$ cat config.mk
export PLATFORM = asap7
export DESIGN_NAME = bus_copy_master
export DESIGN_NICKNAME = d
export VERILOG_FILES = /design/src/rtl/bus_copy_master.sv
export SDC_FILE = /design/constraint.sdc
export NUM_CORES = 1
export LEC_CHECK = 0
export ABC_AREA = 1
export ABC_CLOCK_PERIOD_IN_PS = 610
export BUFFER_PORTS_ARGS = -buffer_cell BUFx4_ASAP7_75t_R
export CAP_MARGIN = 5
export CELL_PAD_IN_SITES_DETAIL_PLACEMENT = 1
export CELL_PAD_IN_SITES_GLOBAL_PLACEMENT = 1
export CORE_ASPECT_RATIO = 1.4
export CORE_MARGIN = 1.5
export CORE_UTILIZATION = 30
export CORNER = TC
export CTS_CLUSTER_SIZE = 16
export DETAILED_ROUTE_END_ITERATION = 7
export PLACE_DENSITY = 0.57
export SETUP_SLACK_MARGIN = 2.0
export SYNTH_ARGS = -nofsm -noshare
export SYNTH_HDL_FRONTEND = slang
export SYNTH_SLANG_ARGS = --single-unit
$ cat constraint.sdc
# times in ps, capacitances in fF
create_clock -name clk -period 610 [get_ports clk]
set_input_delay 61 -clock clk [delete_from_list [all_inputs] [get_ports clk]]
set_output_delay 61 -clock clk [all_outputs]
set_load 1 [all_outputs]
$ cat src/rtl/bus_copy_master.sv
// bus_copy_master
//   Copies a block of 32-bit words from one address to another. It acts as
//   the initiator on a PicoRV32-style native memory bus. Each word is moved
//   with one read followed by one write. A single idle cycle separates
//   consecutive bus transactions.
//
// Ports
//   clk, rstn          clock; asynchronous active-low reset
//   start              request, sampled only while idle
//   src_addr/dst_addr  byte addresses; the low two bits are ignored
//   len_words          number of words to copy (0 completes immediately)
//   abort              stops the copy at the next transaction boundary
//   busy/done/err      status; done is a one-cycle pulse, err is sticky
//   count              words fully written in the current or last transfer
//   mem_*              native memory bus, master side
module bus_copy_master #(
  parameter int LEN_W          = 16,
  parameter int TIMEOUT_CYCLES = 255
) (
  input  logic             clk,
  input  logic             rstn,
  input  logic             start,
  input  logic [31:0]      src_addr,
  input  logic [31:0]      dst_addr,
  input  logic [LEN_W-1:0] len_words,
  input  logic             abort,
  output logic             busy,
  output logic             done,
  output logic             err,
  output logic [LEN_W-1:0] count,
  output logic             mem_valid,
  input  logic             mem_ready,
  output logic [31:0]      mem_addr,
  output logic [31:0]      mem_wdata,
  output logic [3:0]       mem_wstrb,
  input  logic [31:0]      mem_rdata
);

  typedef enum logic [2:0] {
    IDLE,
    RD,
    RD_GAP,
    WR,
    WR_GAP,
    FIN
  } state_e;

  // A timeout of zero means the bus may stall forever.
  localparam bit          TMO_EN   = (TIMEOUT_CYCLES != 0);
  localparam logic [31:0] TMO_LAST = TMO_EN ? 32'(TIMEOUT_CYCLES - 1) : 32'd0;

  state_e           state_q, state_d;
  logic [31:0]      src_q, src_d;
  logic [31:0]      dst_q, dst_d;
  logic [31:0]      buf_q, buf_d;
  logic [31:0]      tmo_q, tmo_d;
  logic [LEN_W-1:0] len_q, len_d;
  logic [LEN_W-1:0] count_q, count_d;
  logic             err_q, err_d;
  logic             tmo_hit;

  // tmo_q counts the cycles the current request has waited. The request
  // expires on the edge that ends its TIMEOUT_CYCLES-th cycle.
  assign tmo_hit = TMO_EN && (tmo_q == TMO_LAST);

  always_comb begin
    state_d = state_q;
    src_d   = src_q;
    dst_d   = dst_q;
    buf_d   = buf_q;
    tmo_d   = tmo_q;
    len_d   = len_q;
    count_d = count_q;
    err_d   = err_q;

    case (state_q)
      IDLE: begin
        if (start) begin
          src_d   = src_addr & 32'hFFFF_FFFC;
          dst_d   = dst_addr & 32'hFFFF_FFFC;
          len_d   = len_words;
          count_d = '0;
          err_d   = 1'b0;
          tmo_d   = '0;
          state_d = (len_words == '0) ? FIN : RD;
        end
      end

      RD: begin
        // A ready on the expiry edge still completes the read.
        if (mem_ready) begin
          buf_d   = mem_rdata;
          src_d   = src_q + 32'd4;
          state_d = RD_GAP;
        end else if (tmo_hit) begin
          err_d   = 1'b1;
          state_d = FIN;
        end else if (TMO_EN) begin
          tmo_d = tmo_q + 32'd1;
        end
      end

      RD_GAP: begin
        tmo_d = '0;
        if (abort) begin
          err_d   = 1'b1;
          state_d = FIN;
        end else begin
          state_d = WR;
        end
      end

      WR: begin
        if (mem_ready) begin
          dst_d   = dst_q + 32'd4;
          count_d = count_q + LEN_W'(1);
          state_d = (count_d == len_q) ? FIN : WR_GAP;
        end else if (tmo_hit) begin
          err_d   = 1'b1;
          state_d = FIN;
        end else if (TMO_EN) begin
          tmo_d = tmo_q + 32'd1;
        end
      end

      WR_GAP: begin
        tmo_d = '0;
        if (abort) begin
          err_d   = 1'b1;
          state_d = FIN;
        end else begin
          state_d = RD;
        end
      end

      FIN: begin
        state_d = IDLE;
      end

      default: begin
        state_d = IDLE;
      end
    endcase
  end

  always_ff @(posedge clk or negedge rstn) begin
    if (!rstn) begin
      state_q <= IDLE;
      src_q   <= '0;
      dst_q   <= '0;
      buf_q   <= '0;
      tmo_q   <= '0;
      len_q   <= '0;
      count_q <= '0;
      err_q   <= 1'b0;
    end else begin
      state_q <= state_d;
      src_q   <= src_d;
      dst_q   <= dst_d;
      buf_q   <= buf_d;
      tmo_q   <= tmo_d;
      len_q   <= len_d;
      count_q <= count_d;
      err_q   <= err_d;
    end
  end

  // The bus outputs decode straight from registered state. They cannot
  // change while a request is held, and they drop on the completing edge.
  assign mem_valid = (state_q == RD) || (state_q == WR);
  assign mem_addr  = (state_q == RD) ? src_q : ((state_q == WR) ? dst_q : 32'd0);
  assign mem_wdata = (state_q == WR) ? buf_q : 32'd0;
  assign mem_wstrb = (state_q == WR) ? 4'hF : 4'h0;

  assign busy  = (state_q != IDLE);
  assign done  = (state_q == FIN);
  assign err   = err_q;
  assign count = count_q;

endmodule
## Word-level counts from Yosys, hierarchy flattened

Cells that the tools add are included.

- Div/mod/pow operators: 0
- Equality and inequality tests: 14
- Reduce and logical (&&, ||, !) cells: 15
- Order comparisons: 0
- Muxes and demuxes: 31
- Bitwise logic cells: 0
- $mul: 0
- $add $sub $neg: 4
- Shift operators: 0

Operators with widths:

| kind | number |
|---|---|
| $mux 32 | 10 |
| $pmux 32 s2 | 2 |
| $pmux 32 s3 | 1 |
| $add 32x3->32 const B | 2 |
| $add 32x1->32 const B | 1 |
| $eq 32x8->1 const B | 1 |
| $mux 16 | 2 |
| $pmux 16 s2 | 1 |
| $mux 3 | 7 |
| $add 16x1->16 const B | 1 |
| $eq 16x16->1 | 1 |
| $logic_not 16->1 | 1 |
| $pmux 3 s5 | 1 |
| $ne 2x2->1 const B | 5 |
| $eq 3x2->1 const B | 2 |
| $eq 3x3->1 const B | 2 |
| $reduce_and 3->1 | 2 |
| $reduce_bool 3->1 | 2 |
| $mux 1 | 5 |
| $reduce_and 5->1 | 1 |
| $mux 4 | 1 |
| $ne 2x1->1 const B | 2 |
| $reduce_and 2->1 | 2 |
| $reduce_and 4->1 | 1 |
| other kinds (6) | 8 |

- Output and inout bits: 88
- Flip-flop bits (word level): 164
- Bits in read-only memories: 0
- Bits in latches: 0
- Memory bits (writable): 0
- Memories: 0

## Depth between registers and ports, before layout

- Word-level depth: 5
- Mapped depth: 14
- Mapped depth without buffers: 13

## Least setup slack after synthesis

No wires, ideal clock.

- Kind: register to register
- Start: register state_q[1]
- End: register tmo_q[13]
- Cell stages (with the launch flop): 13
- Slack: 267.6 ps
- Data arrival time: 323.6 ps
- Setup time: 18.8 ps
- Required time: 591.2 ps
- Cell sequence: DFFASRHQNx1 -> BUFx6f -> NAND2x2 -> NOR2x2 -> INVx3 -> NOR2x2 -> NOR2x2 -> OA21x2 -> OAI21x1 -> INVx3 -> BUFx6f -> AND4x1 -> OA21x2

- Cells in the longest elaborated chain, start to end: 4

Ends and longest elaborated chain:

| what | line | text |
|---|---|---|
| start, declared | 52 | `state_e state_q, state_d;` |
| start signal, assigned | 157 | `state_q <= state_d;` |
| $eq 3x1->1, or another cell as far along | 76 | `case (state_q)` |
| $reduce_or 2->1 (no source line) | n/a |  |
| $ne 2x2->1 (no source line) / $reduce_bool 3->1 (equally long branches) | n/a |  |
| $reduce_and 4->1 (no source line) | n/a |  |
| end signal, assigned | 161 | `tmo_q <= tmo_d;` |
| end, declared | 56 | `logic [31:0] tmo_q, tmo_d;` |

Several ways; a longest one is shown, not always the timed one.
A chain may end at the register's enable or synchronous reset.

## Final worst setup path

- Start: register state_q[2]
- End: output mem_addr[21]

- Cells in the longest elaborated chain, start to end: 3

Ends and longest elaborated chain:

| what | line | text |
|---|---|---|
| $eq 3x2->1 | 171 | `assign mem_addr = (state_q == RD) ? src_q : ((state_q == WR) ? dst_q : 32'd0);` |
| $mux 32 | 171 |  |
| $mux 32 * | 171 |  |
| end, declared | 33 | `output logic [31:0] mem_addr,` |

Every way passes the cells marked *; elsewhere a longest branch is shown, timed or not.

==> summary.json <==
{
  "synth_cell_type_count": {"value": 39},
  "number_of_design_rule_violations_left_by_the_first_detailed_router_iteration": {"value": 216},
  "worst-slew-pin-transition": {"value": 283.5, "unit": "ps"},
  "placeableCoreArea": {"value": 536.0, "unit": "um^2"},
  "cts_tree": {"value": "built"},
  "diode_insertion_count_for_antenna_repair": {"value": 0},
  "layout.cells.most_common": {"value": "BUFx4_ASAP7_75t_R"},
  "antenna_violating_nets_post_route": {"value": 0},
  "wire_per_inst": {"value": 2.541, "unit": "um"},
  "initial_core_util": {"value": 30.32, "unit": "%"},
  "grt_use_total": {"value": 8.094, "unit": "%"},
  "clkTransAtPathRegs": {"value": 15, "unit": "ps"},
  "numPlacedInstances": {"value": 1800},
  "cts-buffers-inserted": {"value": 17},
  "synth.yosys.warnings": {"value": 1},
  "hold_class": {"value": "primary input to async pin"},
  "timing.setup.critical_path_class": {"value": "register to output port"},
  "post_synth.cell_area_avg": {"value": 0.1253, "unit": "um^2"},
  "post-route-drc-count": {"value": 0},
  "design_area_final": {"value": 200.1, "unit": "um^2"},
  "crit_path_cell_trace": {"value": "BUFx3 > AND2x2 > INVx1 > BUFx3 > OAI21x1 > BUFx4"},
  "worst_slew_margin_rel": {"value": 11.41, "unit": "%"},
  "drt_pre_antenna_iters": {"value": 4},
  "path_common_cell": {"value": "BUFx3_ASAP7_75t_R"},
  "rrSetupSlack": {"value": 119, "unit": "ps"},
  "max_cap_violations": {"value": 0},
  "status": {"value": "finished, final reports clean"},
  "die_area": {"value": 692.3, "unit": "um^2"},
  "clockRootBuffer": {"value": "BUFx8_ASAP7_75t_R"},
  "leading_cell_types_in_the_layout_fill_and_taps_excluded": {"value": "198 x BUFx4_ASAP7_75t_R, 193 x INVx1_ASAP7_75t_R, 160 x DFFASRHQNx1_ASAP7_75t_R, 160 x TIEHIx1_ASAP7_75t_R, 148 x AND3x1_ASAP7_75t_R"},
  "final-max-slew-violation-count": {"value": 0},
  "worst_skew_pair.late_latency": {"value": 83, "unit": "ps"},
  "nNetsFinal": {"value": 1735},
  "timing.setup.tns": {"value": 0, "unit": "ps"},
  "cpPeakStageDelay": {"value": 88, "unit": "ps"},
  "grt_pass1_vias": {"value": 12330},
  "syn_inst": {"value": 1297},
  "p_per_area": {"value": 9850, "unit": "nW/um^2"},
  "numPortBuffers": {"value": 198},
  "grt_overflow_total": {"value": 0},
  "io_pins": {"value": 205},
  "power.ir.vdd_worst": {"value": 3306, "unit": "uV"},
  "final.setup_skew": {"value": 8.296, "unit": "ps"},
  "routed_wirelength": {"value": 4.658, "unit": "mm"},
  "via_per_inst": {"value": 6.903},
  "finalWorstPathRequiredPeriod": {"value": 564.2, "unit": "ps"},
  "timing_hold_violations_final": {"value": 0},
  "critical_path_peak_fanout": {"value": 56},
  "largest_net_degree_at_the_start_of_global_routing": {"value": 91},
  "slowest_stage": {"value": "DFFASRHQNx1_ASAP7_75t_R"},
  "gp_routability_congestion": {"value": 0.5583},
  "power": {"value": 1.971, "unit": "mW"},
  "finish.cell_count_without_fillers": {"value": 1833},
  "worst_setup_path_end_kind": {"value": "output port"},
  "area_added_between_synthesis_and_finish": {"value": 23.15, "unit": "%"},
  "share_of_post_route_cells_with_drive_strength_above_1": {"value": 22.75, "unit": "%"},
  "fmaxAchievable": {"value": 1772, "unit": "MHz"},
  "setup.worst_path.start_class": {"value": "register"},
  "cp.required": {"value": 549, "unit": "ps"},
  "timing.final.setup_violations": {"value": 0},
  "placed_area": {"value": 191.6, "unit": "um^2"},
  "p_leak": {"value": 150.7, "unit": "nW"},
  "unrepaired_setup_endpoints_after_global_routing": {"value": "no"},
  "grt_first_pass_wirelength": {"value": 7.032, "unit": "mm"},
  "htree_num_levels": {"value": 4},
  "detailroute.via_count": {"value": 12654},
  "yosysTopAreaCellShare": {"value": 37.32, "unit": "%"},
  "max_clock_buf_depth": {"value": 2},
  "detailed_placer_s_ending_hpwl": {"value": 3.471, "unit": "mm"},
  "syn-cell-area": {"value": 162.5, "unit": "um^2"},
  "std_cell_rows": {"value": 101},
  "post_cts.repair.setup_buffers": {"value": 0},
  "ctsResizeCount": {"value": 0},
  "biggest_area_consumer_among_synthesized_cells": {"value": "DFFASRHQNx1_ASAP7_75t_R"},
  "die_y": {"value": 30.54, "unit": "um"},
  "portion_of_the_post_synthesis_area_used_by_sequential_elements": {"value": 37.32, "unit": "%"},
  "period_share": {"value": 92.50, "unit": "%"},
  "ys_top_cells_by_area": {"value": "DFFASRHQNx1_ASAP7_75t_R 37%, AND3x1_ASAP7_75t_R 8.0%, AO21x1_ASAP7_75t_R 7.1%"},
  "critPathArrivalTime": {"value": 503, "unit": "ps"},
  "clock_sink_count": {"value": 160},
  "ys_ff_latch": {"value": 160},
  "dieWidth": {"value": 22.67, "unit": "um"}
}
## power breakdown
part / internal (mW) / total, mW / switching (mW)
Combinational: 0.457 / 1.06 / 0.607
Sequential: 0.437 / 0.531 / 0.0947
Clock: 0.209 / 0.376 / 0.166
Total: 1.10 / 1.97 / 0.868
## per-layer routing
| metal | GRT usage [%] | vias up | wire, um |
|---|---|---|---|
| M1 | - | 4837 | - |
| M2 | 17.49 | 7228 | 1804 |
| M3 | 17.15 | 464 | 2387 |
| M4 | 2.150 | 123 | 285 |
| M5 | 2.542 | 2 | 181 |
| M6 | 0 | 0 | 0 |
| M7 | 0 | - | 0 |
## kinds of logic (layout without fill, tap and decap cells)
logic type / count (synthesis) / count (layout) / share of synthesized area (%)
compound gates: 342 / 342 / 23.03
flops: 160 / 160 / 37.32
simple gates: 500 / 500 / 28.61
other cells: 2 / 162 / 0.05383
buf+inv: 271 / 445 / 8.810
xor+xnor: 22 / 22 / 2.171
## worst paths after layout
path                                   start      endpoint  cells past startpoint
worst max-delay path              state_q[2]  mem_addr[21]                      6
worst min-delay path                    rstn      src_q[6]                      2
worst max register to register    state_q[2]      dst_q[2]                      7
worst min register to register           err           err                      1
max in group asynchronous               rstn     tmo_q[20]                      3
min in group clk                src_addr[12]     src_q[12]                      3
## what timing repair did
action                                 in CTS  in global routing
hold buffers                                1                  0
endpoints found under the hold margin       6                  0
setup endpoints to repair                   0                  0
## metrics by stage
step,worst slack (ps),util (%),hold WS [ps]
5_1_grt,22.84,37.34,0.07173
6_report,45.77,37.34,0.8448
3_5_place_dp,123.2,35.74,58.88
4_1_cts,37.94,37.34,1.537
3_3_place_gp,125.3,35.74,58.29
2_1_floorplan,267.6,-,39.84
## worst max-delay path: cells and delay by family, from the launching register on
family / cells / cell delay, ps
AND/OR/NAND/NOR: 1 / 79
AO/OA/AOI/OAI: 1 / 23
flip-flops: 1 / 88
buffers and inverters: 4 / 217
## layout make-up
| type | instances | area, um^2 |
|---|---|---|
| clock inverter | 14 | 2.945 |
| tie | 162 | 7.086 |
| tap | 202 | 5.890 |
| clock buffer | 18 | 5.511 |
| timing repair buffer | 213 | 21.68 |
| sequential | 160 | 60.65 |
| multi-input combinational | 864 | 87.45 |
| inverter | 200 | 8.908 |
| fill | 3305 | 335.9 |
## state kept, by name, indices dropped and copies added, names as in the netlist
register and flops:
buf_q 32, count 16, dst_q 30, err 1, len_q 16, src_q 30
state_q 3, tmo_q 32
## synthesized netlist by cell type
library cell             instances
XNOR2x2_ASAP7_75t_R              4
BUFx4f_ASAP7_75t_R               1
TIEHIx1_ASAP7_75t_R              1
AO32x1_ASAP7_75t_R              26
NAND3x1_ASAP7_75t_R             12
AND2x2_ASAP7_75t_R              49
AO22x1_ASAP7_75t_R               9
NOR2x1_ASAP7_75t_R              96
OAI21x1_ASAP7_75t_R             40
AOI221x1_ASAP7_75t_R             6
INVx3_ASAP7_75t_R                2
INVx4_ASAP7_75t_R                1
OR4x1_ASAP7_75t_R               11
INVx2_ASAP7_75t_R                3
NOR3x1_ASAP7_75t_R              11
AND3x1_ASAP7_75t_R             148
DFFASRHQNx1_ASAP7_75t_R        160
AND5x1_ASAP7_75t_R               4
AOI22x1_ASAP7_75t_R             28
OA21x2_ASAP7_75t_R              30
BUFx3_ASAP7_75t_R                4
INVx1_ASAP7_75t_R              194
OAI22x1_ASAP7_75t_R              6
TIELOx1_ASAP7_75t_R              1
OA22x2_ASAP7_75t_R               3
OR5x1_ASAP7_75t_R                1
BUFx2_ASAP7_75t_R               64
AO21x1_ASAP7_75t_R             131
NOR2x2_ASAP7_75t_R               7
OR3x1_ASAP7_75t_R               23
NAND2x2_ASAP7_75t_R              1
BUFx6f_ASAP7_75t_R               2
AOI211x1_ASAP7_75t_R             1
NAND2x1_ASAP7_75t_R            111
OA211x2_ASAP7_75t_R              2
AND4x1_ASAP7_75t_R              21
OR2x2_ASAP7_75t_R                5
XOR2x2_ASAP7_75t_R              18
AOI21x1_ASAP7_75t_R             60
No activity file was read; power rests on OpenSTA's default activity.
